`src/rtl/led_frame_loader.sv`:
```
// Double-buffered LED frame loader: row words stream into a back buffer, then the whole frame swaps to the front.
// Latency: the front buffer updates 1 edge after the last-word accept, or on the first i_frame_tick after it (SYNC_SWAP=1).
// Backpressure: o_ready is a registered state decode, held low while a completed frame waits to swap.
module led_frame_loader #(
    parameter int NUM_ROWS       = 4,
    parameter int NUM_ROWS_WIDTH = 2,
    parameter int NUM_COLS       = 8,
    parameter int SYNC_SWAP      = 1
) (
    input  logic                         clk,
    input  logic                         i_rst_n,
    input  logic                         i_valid,
    output logic                         o_ready,
    input  logic [NUM_COLS-1:0]          i_data,
    input  logic                         i_frame_start,
    input  logic                         i_frame_tick,
    output logic [NUM_ROWS*NUM_COLS-1:0] o_rows_flat,
    output logic [NUM_ROWS_WIDTH-1:0]    o_row_ptr,
    output logic                         o_swap
);

    typedef enum logic {
        ST_LOAD,
        ST_WAIT_SWAP
    } state_t;

    localparam logic [NUM_ROWS_WIDTH-1:0] LAST_ROW = NUM_ROWS_WIDTH'(NUM_ROWS - 1);
    localparam logic [NUM_ROWS_WIDTH-1:0] PTR_ONE  = NUM_ROWS_WIDTH'(1);

    state_t                         state_q, state_d;
    logic [NUM_ROWS_WIDTH-1:0]      ptr_q, ptr_d;
    logic [NUM_ROWS*NUM_COLS-1:0]   back_q, back_d;
    logic [NUM_ROWS*NUM_COLS-1:0]   front_q, front_d;
    logic                           swap_q, swap_d;
    logic                           accept;
    logic [NUM_ROWS_WIDTH-1:0]      ptr_sel;

    always_comb begin
        state_d = state_q;
        ptr_d   = ptr_q;
        back_d  = back_q;
        front_d = front_q;
        swap_d  = 1'b0;
        accept  = i_valid && (state_q == ST_LOAD);
        // A frame-start that coincides with an accept retargets this word to row 0.
        ptr_sel = i_frame_start ? '0 : ptr_q;

        case (state_q)
            ST_LOAD: begin
                if (accept) begin
                    for (int r = 0; r < NUM_ROWS; r++) begin
                        if (ptr_sel == NUM_ROWS_WIDTH'(r)) begin
                            back_d[r*NUM_COLS +: NUM_COLS] = i_data;
                        end
                    end
                    if (ptr_sel == LAST_ROW) begin
                        state_d = ST_WAIT_SWAP;
                        ptr_d   = '0;
                    end else begin
                        ptr_d = ptr_sel + PTR_ONE;
                    end
                end else if (i_frame_start) begin
                    ptr_d = '0;
                end
            end
            ST_WAIT_SWAP: begin
                // Ticks only count once the frame is complete, so a tick on the last-word edge is skipped.
                if ((SYNC_SWAP == 0) || i_frame_tick) begin
                    front_d = back_q;
                    swap_d  = 1'b1;
                    state_d = ST_LOAD;
                end
            end
            default: state_d = ST_LOAD;
        endcase
    end

    always_ff @(posedge clk or negedge i_rst_n) begin
        if (!i_rst_n) begin
            state_q <= ST_LOAD;
            ptr_q   <= '0;
            back_q  <= '0;
            front_q <= '0;
            swap_q  <= 1'b0;
        end else begin
            state_q <= state_d;
            ptr_q   <= ptr_d;
            back_q  <= back_d;
            front_q <= front_d;
            swap_q  <= swap_d;
        end
    end

    assign o_ready     = (state_q == ST_LOAD);
    assign o_rows_flat = front_q;
    assign o_row_ptr   = ptr_q;
    assign o_swap      = swap_q;

endmodule

```
`config.mk`:
```
export PLATFORM = asap7
export DESIGN_NAME = led_frame_loader
export DESIGN_NICKNAME = d
export VERILOG_FILES = /design/src/rtl/led_frame_loader.sv
export SDC_FILE = /design/constraint.sdc
export NUM_CORES = 1
export LEC_CHECK = 0
export BUFFER_PORTS_ARGS = -buffer_cell BUFx2_ASAP7_75t_R
export CAP_MARGIN = 20
export CORE_AREA = 1.2 1.2 11.7 11.9
export CORNER = WC
export DETAILED_ROUTE_END_ITERATION = 16
export DIE_AREA = 0 0 12.9 13.1
export SLEW_MARGIN = 20
export SYNTH_ARGS = -nofsm -noshare
export SYNTH_HDL_FRONTEND = slang
export SYNTH_SLANG_ARGS = --single-unit
```
`constraint.sdc`:
```
# times in ps, capacitances in fF
create_clock -name clk -period 426 [get_ports clk]
set_input_delay 106.5 -clock clk [delete_from_list [all_inputs] [get_ports clk]]
set_output_delay 106.5 -clock clk [all_outputs]
set_load 2 [all_outputs]
```
`asap7_excerpts/config.mk`:
```
# Excerpt of asap7/config.mk
# The design's config.mk overrides what is set with ?=.
export DONT_USE_CELLS          = *x1p*_ASAP7* *xp*_ASAP7*
export DONT_USE_CELLS          += SDF* ICG*
export PLACE_DENSITY ?= 0.60
export MIN_ROUTING_LAYER       ?= M2
export MIN_CLK_ROUTING_LAYER   ?= M4
export MAX_ROUTING_LAYER       ?= M7
```
`asap7_excerpts/tech.lef`:
```
# Excerpt of asap7/lef/asap7_tech_1x_201209.lef
LAYER M1
  TYPE ROUTING ;
  DIRECTION VERTICAL ;
  PITCH 0.036 ;
  WIDTH 0.018 ;
END M1
LAYER M2
  TYPE ROUTING ;
  DIRECTION HORIZONTAL ;
  WIDTH 0.018 ;
  PITCH 0.045 0.036 ;
END M2
LAYER M3
  TYPE ROUTING ;
  DIRECTION VERTICAL ;
  PITCH 0.036 ;
  WIDTH 0.018 ;
END M3
LAYER M4
  TYPE ROUTING ;
  DIRECTION HORIZONTAL ;
  PITCH 0.048 ;
  WIDTH 0.024 ;
END M4
LAYER M5
  TYPE ROUTING ;
  DIRECTION VERTICAL ;
  PITCH 0.048 ;
  WIDTH 0.024 ;
END M5
LAYER M6
  TYPE ROUTING ;
  DIRECTION HORIZONTAL ;
  PITCH 0.064 ;
  WIDTH 0.032 ;
END M6
LAYER M7
  TYPE ROUTING ;
  DIRECTION VERTICAL ;
  PITCH 0.064 ;
  WIDTH 0.032 ;
  TYPE ROUTING ;
  DIRECTION VERTICAL ;
END M7
# Excerpt of asap7/lef/asap7sc7p5t_28_R_1x_220121a.lef
SITE asap7sc7p5t
  CLASS CORE ;
  SIZE 0.054 BY 0.270 ;
END asap7sc7p5t
```
`asap7_excerpts/setRC.tcl`:
```
# Excerpt of asap7/setRC.tcl
# kohm/um and fF/um, for estimates until the routed wires are extracted.
set_layer_rc -layer M2 -resistance 4.62311E-02 -capacitance 1.84542E-01
set_layer_rc -layer M3 -resistance 3.63251E-02 -capacitance 1.53955E-01
set_layer_rc -layer M4 -resistance 2.03083E-02 -capacitance 1.89434E-01
set_layer_rc -layer M5 -resistance 1.93005E-02 -capacitance 1.71593E-01
set_layer_rc -layer M6 -resistance 1.18619E-02 -capacitance 1.76146E-01
set_layer_rc -layer M7 -resistance 1.25311E-02 -capacitance 1.47030E-01
set_wire_rc -signal -resistance 3.23151E-02 -capacitance 1.73323E-01
set_wire_rc -clock -resistance 5.13971E-02 -capacitance 1.44549E-01
```
`asap7_excerpts/cells.lib`:
```
/* Parts of the Liberty data used for synthesis and timing (excerpt, values as in the source).
   Cells: for some kinds of gate, the type with the most instances after synthesis of run 1. Some
   cells of the worst setup path after synthesis of run 1 are included. Some of that path's arcs
   have their delay table, with only the index points near the path's slews and loads. Where several
   tables fit an arc's edges, the slowest sets its delay; tables that set no delay on this path are
   left out. All files have the units and conditions of the first. Other cells, attributes and
   tables are omitted. */
/* asap7/lib/NLDM/asap7sc7p5t_INVBUF_RVT_SS_nldm_220122.lib.gz */
library (asap7sc7p5t_INVBUF_RVT_SS_nldm_211120) {
  delay_model : table_lookup;
  capacitive_load_unit (1,ff);
  leakage_power_unit : "1pW";
  time_unit : "1ps";
  voltage_unit : "1V";
  nom_temperature : 100;
  nom_voltage : 0.63;
  operating_conditions (PVT_0P63V_100C) {
    process : 1;
    temperature : 100;
    voltage : 0.63;
  }
  lu_table_template (delay_template_7x7_x1) {
    variable_1 : input_net_transition;
    variable_2 : total_output_net_capacitance;
  }
  cell (BUFx6f_ASAP7_75t_R) {
    area : 0.1458;
    pin (Y) {
      direction : output;
      function : "A";
      max_capacitance : 184.32;
      timing () {
        related_pin : "A";
        timing_sense : positive_unate;
        timing_type : combinational;
        cell_rise (delay_template_7x7_x1) {
          index_1 ("40, 80");
          index_2 ("5.76, 11.52");
          values ( \
            "36.4116, 43.1712", \
            "45.89, 52.7456" \
          );
        }
      }
    }
    pin (A) {
      direction : input;
      capacitance : 1.11924;
      rise_capacitance : 1.11924;
      fall_capacitance : 1.11802;
    }
  }
}
/* asap7/lib/NLDM/asap7sc7p5t_OA_RVT_SS_nldm_211120.lib.gz */
library (asap7sc7p5t_OA_RVT_SS_nldm_211120) {
  lu_table_template (delay_template_7x7_x1) {
    variable_1 : input_net_transition;
    variable_2 : total_output_net_capacitance;
  }
  cell (OA21x2_ASAP7_75t_R) {
    area : 0.10206;
    leakage_power () {
      value : 2495.68;
    }
    pin (Y) {
      direction : output;
      function : "(A1 * B) + (A2 * B)";
      max_capacitance : 92.16;
      timing () {
        related_pin : "B";
        timing_sense : positive_unate;
        timing_type : combinational;
        when : "(A1 * !A2)";
        cell_rise (delay_template_7x7_x1) {
          index_1 ("10, 20, 40, 80");
          index_2 ("1.44, 2.88");
          values ( \
            "32.7354, 38.5181", \
            "35.238, 41.0318", \
            "40.1875, 45.9779", \
            "48.4416, 54.4008" \
          );
        }
      }
    }
    pin (A1) {
      direction : input;
      capacitance : 0.513005;
      rise_capacitance : 0.508331;
      fall_capacitance : 0.513005;
    }
    pin (A2) {
      direction : input;
      capacitance : 0.542924;
      rise_capacitance : 0.542924;
      fall_capacitance : 0.542145;
    }
    pin (B) {
      direction : input;
      capacitance : 0.531608;
      rise_capacitance : 0.531608;
      fall_capacitance : 0.525547;
    }
  }
}
/* asap7/lib/NLDM/asap7sc7p5t_SEQ_RVT_SS_nldm_220123.lib */
library (asap7sc7p5t_SEQ_RVT_SS_nldm_220123) {
  lu_table_template (delay_template_7x7) {
    variable_1 : input_net_transition;
    variable_2 : total_output_net_capacitance;
  }
  cell (DFFASRHQNx1_ASAP7_75t_R) {
    area : 0.37908;
    leakage_power () {
      value : 4004.39;
    }
    pin (QN) {
      direction : output;
      function : "IQN";
      max_capacitance : 46.08;
      timing () {
        related_pin : "CLK";
        timing_sense : non_unate;
        timing_type : rising_edge;
        cell_rise (delay_template_7x7) {
          index_1 ("5, 10");
          index_2 ("1.44, 2.88, 5.76, 11.52");
          values ( \
            "83.5419, 97.0244, 119.339, 158.132", \
            "85.3986, 98.8772, 121.191, 159.987" \
          );
        }
      }
    }
    pin (CLK) {
      direction : input;
      capacitance : 0.433982;
      rise_capacitance : 0.433982;
      fall_capacitance : 0.433396;
    }
    pin (D) {
      direction : input;
      capacitance : 0.527811;
      rise_capacitance : 0.527811;
      fall_capacitance : 0.521693;
    }
    pin (RESETN) {
      direction : input;
      capacitance : 0.704025;
      rise_capacitance : 0.704025;
      fall_capacitance : 0.701066;
    }
    pin (SETN) {
      direction : input;
      capacitance : 1.02641;
      rise_capacitance : 1.02641;
      fall_capacitance : 1.0259;
    }
    ff (IQN,IQNN) {
      clear : "!SETN";
      clocked_on : "CLK";
      next_state : "!D";
      preset : "!RESETN";
    }
  }
}
/* asap7/lib/NLDM/asap7sc7p5t_SIMPLE_RVT_SS_nldm_211120.lib.gz */
library (asap7sc7p5t_SIMPLE_RVT_SS_nldm_211120) {
  lu_table_template (delay_template_7x7_x1) {
    variable_1 : input_net_transition;
    variable_2 : total_output_net_capacitance;
  }
  cell (NAND2x1_ASAP7_75t_R) {
    area : 0.08748;
    leakage_power () {
      value : 1019.9;
    }
    pin (Y) {
      direction : output;
      function : "(!A) + (!B)";
      max_capacitance : 46.08;
    }
    pin (A) {
      direction : input;
      capacitance : 0.924899;
      rise_capacitance : 0.924899;
      fall_capacitance : 0.89242;
    }
    pin (B) {
      direction : input;
      capacitance : 0.924444;
      rise_capacitance : 0.924352;
      fall_capacitance : 0.924444;
    }
  }
  cell (NAND2x2_ASAP7_75t_R) {
    area : 0.1458;
    pin (Y) {
      direction : output;
      function : "(!A) + (!B)";
      max_capacitance : 92.16;
      timing () {
        related_pin : "A";
        timing_sense : negative_unate;
        timing_type : combinational;
        cell_fall (delay_template_7x7_x1) {
          index_1 ("20, 40");
          index_2 ("1.44, 2.88");
          values ( \
            "14.4931, 17.9546", \
            "18.0877, 22.2711" \
          );
        }
      }
      timing () {
        related_pin : "B";
        timing_sense : negative_unate;
        timing_type : combinational;
        cell_rise (delay_template_7x7_x1) {
          index_1 ("5, 10, 20, 40");
          index_2 ("1.44, 2.88, 5.76");
          values ( \
            "12.5531, 17.464, 26.9056", \
            "14.2328, 19.1879, 28.5666", \
            "17.7064, 22.496, 32.0957", \
            "23.2688, 29.5775, 39.4848" \
          );
        }
      }
    }
    pin (A) {
      direction : input;
      capacitance : 1.79122;
      rise_capacitance : 1.79122;
      fall_capacitance : 1.73033;
    }
    pin (B) {
      direction : input;
      capacitance : 1.91095;
      rise_capacitance : 1.91095;
      fall_capacitance : 1.90864;
    }
  }
  cell (OR4x1_ASAP7_75t_R) {
    area : 0.10206;
    pin (Y) {
      direction : output;
      function : "(A) + (B) + (C) + (D)";
      max_capacitance : 46.08;
      timing () {
        related_pin : "D";
        timing_sense : positive_unate;
        timing_type : combinational;
        cell_fall (delay_template_7x7_x1) {
          index_1 ("10, 20, 40");
          index_2 ("0.72, 1.44");
          values ( \
            "57.9101, 64.2198", \
            "59.705, 66.0229", \
            "62.8918, 69.2171" \
          );
        }
      }
    }
    pin (A) {
      direction : input;
      capacitance : 0.553988;
      rise_capacitance : 0.553988;
      fall_capacitance : 0.55117;
    }
    pin (B) {
      direction : input;
      capacitance : 0.50988;
      rise_capacitance : 0.503481;
      fall_capacitance : 0.50988;
    }
    pin (C) {
      direction : input;
      capacitance : 0.505853;
      rise_capacitance : 0.497947;
      fall_capacitance : 0.505853;
    }
    pin (D) {
      direction : input;
      capacitance : 0.524946;
      rise_capacitance : 0.515291;
      fall_capacitance : 0.524946;
    }
  }
}
```
; ---- Yosys cells after proc, flatten, opt, wreduce, memory -nomap -nowiden
; Index checks and enable logic that the tools add are counted.
; W data, S select, Z words.
[op_classes]
addsub = 1
n_eq_ne = 3
n_mux = 9
n_bitwise = 1
reduce_logical = 7
[ops]
columns = op, n
row1 = $reduce_and A3 Y1, 4
row2 = $mux W2, 3
row3 = $mux W1, 5
row4 = $eq A2 B2 Y1 const B, 2
row5 = $add A2 B1 Y2 const B, 1
row6 = $eq A2 B1 Y1 const B, 1
row7 = $logic_not A2 Y1, 1
row8 = $pmux W1 S2, 1
row9 = $reduce_and A2 Y1, 1
row10 = $logic_and A1 B1 Y1, 1
row11 = $not A1 Y1, 1
[totals]
reg_bits = 68
in_bits = 13

; ---- Depth between registers and ports, before layout
; Gate-level depths: netlist of run 1.
[logic_depth]
word_depth = 5
depth_mapped = 7
ltp_nobuf = 5

; ---- Worst setup path after synthesis of run 1
; No wires, ideal clock.
[synth_path]
path_type = register to register
from = register state_q
to = register back_q[26]
arrival_ps = 335.9
required_ps = 392.0
setup_slack_ps = 56.1
path_stages_with_launch = 8
synth_period_minus_slack_ps = 369.9
cell_sequence = DFFASRHQNx1 > BUFx6f > NAND2x2 > OR4x1 > BUFx6f > BUFx12f > NAND2x2 > OA21x2
[synth_between]
elab_chain_len = 3
[synth_rtl]
columns = element, line_no
row1 = from (decl), 30  ; state_t state_q, state_d;
row2 = from (signal assigned), 86  ; state_q <= state_d;
row3 = $not A1 Y1 (no source line) (*), n/a
row4 = $logic_and A1 B1 Y1, 44  ; accept = i_valid && (state_q == ST_LOAD);
row5 = $reduce_and A3 Y1 (no source line) (*), n/a
row6 = to (signal assigned), 88  ; back_q <= back_d;
row7 = to (decl), 32  ; logic [NUM_ROWS*NUM_COLS-1:0] back_q, back_d;
; Mark *: on every way between the ends. The rest lies on a longest branch, timed or not.
; A chain may end at the register's enable or synchronous reset.

; ---- Final worst setup path of run 1
[layout_path]
from = register state_q
to = output o_ready
[layout_between]
elab_chain_len = 1
[layout_rtl]
columns = element, line_no
row1 = $not A1 Y1 (no source line), n/a
row2 = to (decl), 13  ; output logic o_ready,
; Every way passes these cells.

; ---- Cells and area after synthesis of run 1, for the excerpt's cell types
[synth_cell_usage]
columns = cell_type, n, area_um2
row1 = DFFASRHQNx1, 68, 25.777
row2 = OA21x2, 41, 4.184
row3 = NAND2x1, 40, 3.499
row4 = BUFx6f, 3, 0.437
row5 = NAND2x2, 2, 0.292
row6 = OR4x1, 1, 0.102
row7 = types not in the excerpt (16), 110, 8.690
row8 = total, 265, 42.982

; ---- Worst setup path after synthesis of run 1, arc by arc
; No wires, ideal clock.
[synth_path_start]
path_type = register to register
launch_clk_at_ps = 0.0
[synth_path_arcs]
columns = cell_type, arc, edge_in_out, input_slew_ps, load_fF, arc_delay_ps
row1 = DFFASRHQNx1, CLK->QN, rise->rise, 0.0, 3.12, 97.0
row2 = BUFx6f, A->Y, rise->rise, 65.4, 7.72, 44.8
row3 = NAND2x2, A->Y, rise->fall, 26.0, 2.12, 17.3
row4 = OR4x1, D->Y, fall->fall, 16.6, 1.12, 62.6
row5 = BUFx6f, A->Y, fall->fall, 27.8, 8.65, 37.7
row6 = BUFx12f, A->Y, fall->fall, 21.9, 7.41, 30.7
row7 = NAND2x2, B->Y, fall->rise, 14.3, 0.53, 12.7
row8 = OA21x2, B->Y, rise->rise, 26.4, 0.53, 33.1
[synth_capture]
arrival_ps = 335.9
required_ps = 392.0
setup_slack_ps = 56.1

==> metrics, run 1 <==
Seq/Total Area, Yosys=60.0%; Final GP Congestion=0.552; setup TNS=0 ps; Main synth FF type=DFFASRHQNx1; fin. max-slew vios=0; Via-to-Cell Ratio=5.49; clock root buffer master=BUFx2; die area=169 um^2; initial drt markers=82; worst hold path type=input pin to flop; Fill cells=584; clock buffer depth=2; mapped cell area=43.0 um^2; M2 wire length=277 um; max frequency=2490 MHz; Final Total Pwr=0.562 mW; Crit Reg-Reg Startpoint=state_q; clock sink count=68; PwrDens=10700 mW/mm^2; share of cells above drive strength 1=31.3%; Worst Clk Skew=7.77 ps; Worst-Margin Slew=165 ps; commonest non-fill, non-tap cells in the layout=DFFASRHQNx1 (68), TIEHIx1 (68), BUFx2 (64); Initial Utilization=39.2%; hold path endpoint=state_q; r2r setup slk=55 ps; reg-to-reg endpoint=o_rows_flat[29]; WP data required=320 ps; vias=2588; CP max FO=7; max cap viols=0; Sequential Area=25.8 um^2; dpl ws=40.6 ps; number of global-route vias before repair=2555; Synth Register Bits=68; Hold Vio Cnt, Final=0; Final ANT Viol Nets=0; Critical Path AT=295 ps; Final Critical Period=401 ps; RSZ-0062 raised after global routing=no; Post-synth ARST share=100%; H-Tree Depth=3; startpoint class of the critical path=flop; I/O Pins=49; Non-Filler Instances=471; Distinct cells, synth=22; port buffer count=48; Lkg Pwr=437 nW; Die W=12.9 um; multi-input logic area=13.7 um^2; HPWL Detailed=524 um; post-DR wirelength/cell=1.52 um; Site Rows=39; M3 WL=354 um; pin count of the biggest net entering global routing=36; worst-skew pair later-pin latency=94 ps; first-pass GRT wire length=1190 um; Hold Path Depth=2; fin worst setup slack=24.8 ps; Detailed Routing Iterations Pass 1=3; Total GRT Usage=5.63%; hold path start=i_frame_tick; routed wl M4=45 um; cts bufs inserted=9; antenna cell count=0; Min Hold Slack=22.1 ps; cells after synthesis=265; GRT overflow=0; number of remaining DRC errors=0; VDD IR-drop max=3940 uV; # setup viols final=0; final wirelength=716 um; Syn-to-layout area delta=22.6%; CP Class=flop to primary output; outcome=finished, final reports clean; NumNets Final=401; slew margin rel.=48.6%; CTS clk-pin slew, worst paths=48 ps; Die Span Y=13.1 um; total core area=110 um^2; Reg2Reg Depth=7; Cells after DPL=452; CP Capture Type=primary output; fin crit share=94.2%; Syn Area/Cell=0.162 um^2; Yosys Warn Count=1; CTS tree=built
flip-flops by register name, summed over array words and instances (netlist names):
signal and flops:
state_q 1, o_swap 1, o_rows_flat 32, back_q 32, o_row_ptr 2
layer usage:
| layer | vias up | global-route usage (%) | share of wire [%] |
|---|---|---|---|
| M1 | 1006 | - | - |
| M2 | 1434 | 11.8 | 39 |
| M3 | 104 | 11.2 | 49 |
| M4 | 44 | 1.58 | 6.3 |
| M5 | 0 | 3.31 | 5.4 |
| M6 | 0 | 0 | 0 |
| M7 | - | 0 | 0 |
cell type report:
cell class                 instances  area share [%]
sequential                        68            48.9
multi-input combinational        142            25.9
timing repair buffer              59            8.69
tie                               68            5.64
tap                               78            4.32
inverter                          40            3.46
clock buffer                      16            3.04
timing repair:
| item | CTS | global route |
|---|---|---|
| pin swaps | 0 | 0 |
| resized for setup | 0 | 0 |
| endpoints found under the hold margin | 0 | 0 |
| hold buffers | 0 | 0 |
| setup buffers | 1 | 2 |
| setup endpoints to repair | 1 | 1 |
report_power, final:
group	total [mW]	internal [mW]	switching, mW
logic	0.195	0.104	0.0900
clock network	0.0954	0.0479	0.0474
registers	0.272	0.238	0.0334
total	0.562	0.391	0.171
kinds of logic (layout without fill, tap and decap cells):
| logic type | Yosys count | count (layout) | synth area share [%] |
|---|---|---|---|
| compound gates | 71 | 71 | 16.0 |
| buf+inv | 54 | 115 | 8.11 |
| flops | 68 | 68 | 60.0 |
| other cells | 1 | 68 | 0.102 |
| simple gates | 71 | 71 | 15.8 |
how the worst max path moves through the flow:
stage                            start      endpoint  slack, ps
after global placement         i_valid    back_q[28]         46
after global routing      o_row_ptr[1]  o_row_ptr[1]          7
after floorplan                state_q    back_q[26]         56
final                          state_q       o_ready         25
after CTS                 o_row_ptr[0]  o_row_ptr[0]         13
after detailed placement       i_valid    back_q[27]         41
critical path, stage by stage (launching register included):
cell	delay, ps
DFFASRHQNx1	102
BUFx2	55
BUFx2	43
metrics by stage:
| step | utilization, % | instance area, um^2 |
|---|---|---|
| 2_1_floorplan | - | 45.9 |
| 3_3_place_gp | 46.4 | 50.9 |
| 3_5_place_dp | 46.4 | 50.9 |
| 4_1_cts | 47.9 | 52.6 |
| 5_1_grt | 48.0 | 52.7 |
| 6_report | 48.0 | 52.7 |
cells in the mapped netlist (all sizes together), types with 2 or more instances:
| library cell | instances | area (um^2) |
|---|---|---|
| OA21 | 41 | 4.18 |
| AND5 | 2 | 0.583 |
| NOR2 | 23 | 2.01 |
| BUF | 14 | 1.68 |
| AND3 | 2 | 0.175 |
| DFFASRHQN | 68 | 25.8 |
| INV | 40 | 1.81 |
| NAND2 | 42 | 3.79 |
| AO21 | 28 | 2.45 |
(Power assumes the default switching activity.)
==> inputs of run 2 (changes only) <==
--- a/config.mk
+++ b/config.mk
@@ -11,6 +11,7 @@
 export CORNER = WC
 export DETAILED_ROUTE_END_ITERATION = 16
 export DIE_AREA = 0 0 12.9 13.1
+export GPL_TIMING_DRIVEN = 0
 export SLEW_MARGIN = 20
 export SYNTH_ARGS = -nofsm -noshare
 export SYNTH_HDL_FRONTEND = slang
==> constraint.sdc (replaced) <==
# times in ps, capacitances in fF
create_clock -name clk -period 480 [get_ports clk]
set_input_delay 72 -clock clk [delete_from_list [all_inputs] [get_ports clk]]
set_output_delay 72 -clock clk [all_outputs]
set_load 2 [all_outputs]
==> run 2 against run 1 <==
  * Sequential share of layout area shrank 1.3 points
  * Non-clock buffer count increased by 8
  * Design area up 2.8%
  * Global-route usage is 0.25 points higher
  * Clock skew rose by 0.36 ps
  * Worst setup slack gained 78 ps
  * Wire length rose by 5.7%
  * Cell count rose by 1.7%
  * Total power is 11% lower
  * Combinational power shrank 10%
  * Worst hold slack got worse by 13 ps
  * Sequential power fell by 11%
  * Largest cell class unchanged
  * Highest routed layer unchanged
==> metrics, run 2 (synthesized netlist as in run 1, its figures left out) <==
outcome=finished, final reports clean; Syn-to-layout area delta=26.1%; port buffer count=47; pin count of the biggest net entering global routing=29; setup TNS=0 ps; Initial Utilization=39.2%; initial drt markers=59; clock buffer depth=2; Worst Clk Skew=8.13 ps; hold path start=i_data[0]; CP Class=flop to flop; total core area=110 um^2; fin crit share=78.5%; Site Rows=39; Reg2Reg Depth=7; CTS tree=built; dpl ws=111 ps; max cap viols=0; Total GRT Usage=5.88%; worst-skew pair later-pin latency=94 ps; final wirelength=757 um; cts bufs inserted=9; Detailed Routing Iterations Pass 1=4; Via-to-Cell Ratio=5.52; RSZ-0062 raised after global routing=no; fin. max-slew vios=0; fin worst setup slack=103 ps; vias=2646; number of global-route vias before repair=2568; HPWL Detailed=562 um; Hold Path Depth=2; startpoint class of the critical path=flop; # setup viols final=0; clock root buffer master=BUFx2; max frequency=2650 MHz; Crit Reg-Reg Startpoint=state_q; Worst-Margin Slew=95.2 ps; GRT overflow=0; Final Critical Period=377 ps; post-DR wirelength/cell=1.58 um; Hold Vio Cnt, Final=0; worst hold path type=input pin to flop; NumNets Final=409; first-pass GRT wire length=1240 um; PwrDens=9250 mW/mm^2; Final GP Congestion=0.536; Die Span Y=13.1 um; Critical Path AT=443 ps; antenna cell count=0; CTS clk-pin slew, worst paths=49 ps; Lkg Pwr=476 nW; Final ANT Viol Nets=0; CP Capture Type=flop; postcts setup bufs=0; VDD IR-drop max=3570 uV; Resized Gates After CTS=0; commonest non-fill, non-tap cells in the layout=DFFASRHQNx1 (68), TIEHIx1 (68), BUFx2 (65); clock sink count=68; worst setup path start=state_q; M2 wire length=292 um; Post-CTS Hold Buffers=3; slew margin rel.=70.3%; number of remaining DRC errors=0; routed wl M4=58 um; Min Hold Slack=8.69 ps; Die W=12.9 um; WP data required=546 ps; CP max FO=10; die area=169 um^2; I/O Pins=49; M3 WL=367 um; share of cells above drive strength 1=32.7%; H-Tree Depth=3
-- run 2: worst max-delay path, stage by stage, from the launching register on --
cell and delay [ps]:
DFFASRHQNx1 103, BUFx6f 42, INVx1 20, NAND2x1 28, INVx2 35, BUFx3 56
NAND2x1 28, OA21x2 36
-- run 2: per-stage QoR --
stage,util [%],cells,total power [mW],cell area (um^2)
6_report,49.4,479,0.501,54.2
5_1_grt,49.4,479,0.522,54.2
4_1_cts,49.3,478,0.506,54.1
3_5_place_dp,47.6,459,0.423,52.3
3_3_place_gp,47.0,457,0.420,51.6
2_1_floorplan,-,332,0.368,45.9
-- run 2: cell type report --
class,count,area [um^2]
Fill cell,593,55.6
Tie cell,68,2.97
Sequential cell,68,25.8
Timing Repair Buffer,53,4.39
Multi-Input combinational cell,142,13.7
Tap cell,78,2.27
Buffer,14,1.68
Inverter,40,1.81
Clock buffer,16,1.60
-- run 2: path summary, 6_finish.rpt --
kind,slack [ps],end
max in group asynchronous,381,o_rows_flat[26]
hold / removal,9,back_q[16]
setup / recovery,103,o_rows_flat[11]
min in group asynchronous,23,o_rows_flat[4]
hold reg to reg,100,o_rows_flat[12]
setup reg to reg,103,o_rows_flat[11]
-- run 2: power by group --
group / internal (mW) / switching [mW]
Clock: 0.0425 / 0.0417
Combinational: 0.0947 / 0.0802
Sequential: 0.211 / 0.0303
-- run 2: routing by layer --
metal / up-vias / global-route usage, % / share of wire [%]
M7: - / 0 / 0
M6: 0 / 0 / 0
M5: 0 / 2.79 / 5.0
M4: 41 / 2.15 / 7.7
M3: 115 / 11.8 / 48
M2: 1468 / 12.3 / 39
M1: 1022 / - / -
==> inputs of run 3 (changes only) <==
==> constraint.sdc (replaced) <==
# times in ps, capacitances in fF
create_clock -name clk -period 370 [get_ports clk]
set_input_delay 55.5 -clock clk [delete_from_list [all_inputs] [get_ports clk]]
set_output_delay 55.5 -clock clk [all_outputs]
set_load 2 [all_outputs]
==> run 3 against run 2 <==
  * Wire length is 2.5% higher
  * Sequential cell count stayed put
  * Critical endpoint is now back_q[2]
  * Combinational power is 32% higher
  * Critical path depth is 1 lower
==> metrics, run 3 (synthesized netlist as in run 1, its figures left out) <==
outcome=finished, final reports clean; CP Capture Type=flop; Switch Pwr=0.199 mW; GRT overflow=0; Final Critical Period=361 ps; CP max FO=10; fin. max-slew vios=0; CTS tree=built; number of global-route vias before repair=2636; antenna cell count=0; NumNets Final=429; Via-to-Cell Ratio=5.53; Sequential Area=25.8 um^2; Min Hold Slack=18.9 ps; post-DR wirelength/cell=1.56 um; Worst Clk Skew=8.07 ps; fin util=50.8%; Worst-Margin Slew=95.2 ps; I/O Pins=49; clock sink count=68; Syn-to-layout area delta=29.7%; M3 WL=384 um; Final ANT Viol Nets=0; PwrDens=11700 mW/mm^2; vias=2759; CP Class=flop to flop; Die W=12.9 um; most frequent standard cell in the layout excluding fill and tap cells=BUFx2; Detailed Routing Iterations Pass 1=4; commonest non-fill, non-tap cells in the layout=BUFx2 (83), DFFASRHQNx1 (68), TIEHIx1 (68); Total GRT Usage=5.94%; multi-input logic area=13.7 um^2; share of cells above drive strength 1=36.1%; worst-skew pair later-pin latency=94 ps; Fill cells=600; number of remaining DRC errors=0; max frequency=2770 MHz; VDD IR-drop max=4610 uV; M2 wire length=292 um; max cap viols=0; Hold Vio Cnt, Final=0; die area=169 um^2; Design Area, Final=55.7 um^2; first-pass GRT wire length=1260 um; # setup viols final=0; RSZ-0062 raised after global routing=yes; switching share of power=30.4%; Critical Path AT=427 ps; clock buffer depth=2; Site Rows=39; clock root buffer master=BUFx2; startpoint class of the critical path=flop; WP data required=436 ps; Comb pwr share=35.3%; cell-internal power=0.455 mW; CTS clk-pin slew, worst paths=48 ps; routed wl M4=60 um; Clk pwr share=16.7%; Final GP Congestion=0.536; HPWL Detailed=562 um; slew margin rel.=70.3%; total core area=110 um^2; port buffer count=47; initial drt markers=57; Sequential Power Share=48.0%; dpl cell area=52.3 um^2; fin crit share=97.5%; Lkg Pwr=506 nW; Die Span Y=13.1 um; Initial Utilization=39.2%; pin count of the biggest net entering global routing=29; cts bufs inserted=9; final wirelength=776 um; fin worst setup slack=9.12 ps; H-Tree Depth=3; worst hold path type=input pin to flop; dpl ws=1.34 ps
run 3: cell type report:
| type | instances | share of cell area [%] |
|---|---|---|
| Tie cell | 68 | 5.34 |
| Buffer | 13 | 2.83 |
| Tap cell | 78 | 4.08 |
| Sequential cell | 68 | 46.2 |
| Timing Repair Buffer | 73 | 10.6 |
| Timing Repair inverter | 1 | 0.105 |
| Inverter | 40 | 3.27 |
| Multi-Input combinational cell | 142 | 24.6 |
| Clock buffer | 16 | 2.88 |
run 3: routing by layer:
metal / vias to the layer above / part of all wire (%) / GRT usage [%]
M2: 1532 / 38 / 12.3
M3: 124 / 49 / 12.1
M7: - / 0 / 0
M5: 0 / 4.9 / 2.79
M4: 41 / 7.7 / 2.03
M1: 1062 / - / -
M6: 0 / 0 / 0
run 3: path summary, 6_finish.rpt:
path                         startpoint              end  slack (ps)  cells after the start
max reg2reg                o_row_ptr[0]        back_q[2]           9                      6
max                        o_row_ptr[0]        back_q[2]           9                      6
min reg2reg                  back_q[12]  o_rows_flat[12]         100                      2
min                           i_data[3]       back_q[11]          19                      3
min in group asynchronous       i_rst_n  o_rows_flat[11]          29                      4
max in group asynchronous       i_rst_n  o_rows_flat[26]         263                      5
run 3: power groups by stage:
stage               registers [mW]  logic [mW]  clock network [mW]
floorplan                    0.315       0.163                   0
global placement             0.320       0.225                   0
detailed placement           0.320       0.229                   0
CTS                          0.315       0.232               0.111
global route                 0.318       0.246               0.117
finish                       0.314       0.231               0.109
run 3: critical path: stages (launching register included):
cell,delay (ps)
DFFASRHQNx1,132
AO21x1,46
AND3x1,26
BUFx3,40
BUFx4f,45
NOR2x1,18
AO21x1,26
run 3: per-stage QoR:
stage | cells | setup TNS, ps | total power, mW
4_1_cts | 490 | 0 | 0.658
5_1_grt | 499 | -3.62 | 0.681
3_3_place_gp | 457 | 0 | 0.545
3_5_place_dp | 459 | 0 | 0.548
6_report | 499 | 0 | 0.654
2_1_floorplan | 332 | 0 | 0.478
run 3: repair_timing:
action / in CTS / in global routing
pin swaps: 0 / 1
setup buffers: 2 / 7
setup endpoints to repair: 29 / 40
resized for setup: 5 / 4
hold buffers: 13 / 2
endpoints found under the hold margin: 48 / 23
gates cloned: 0 / 1
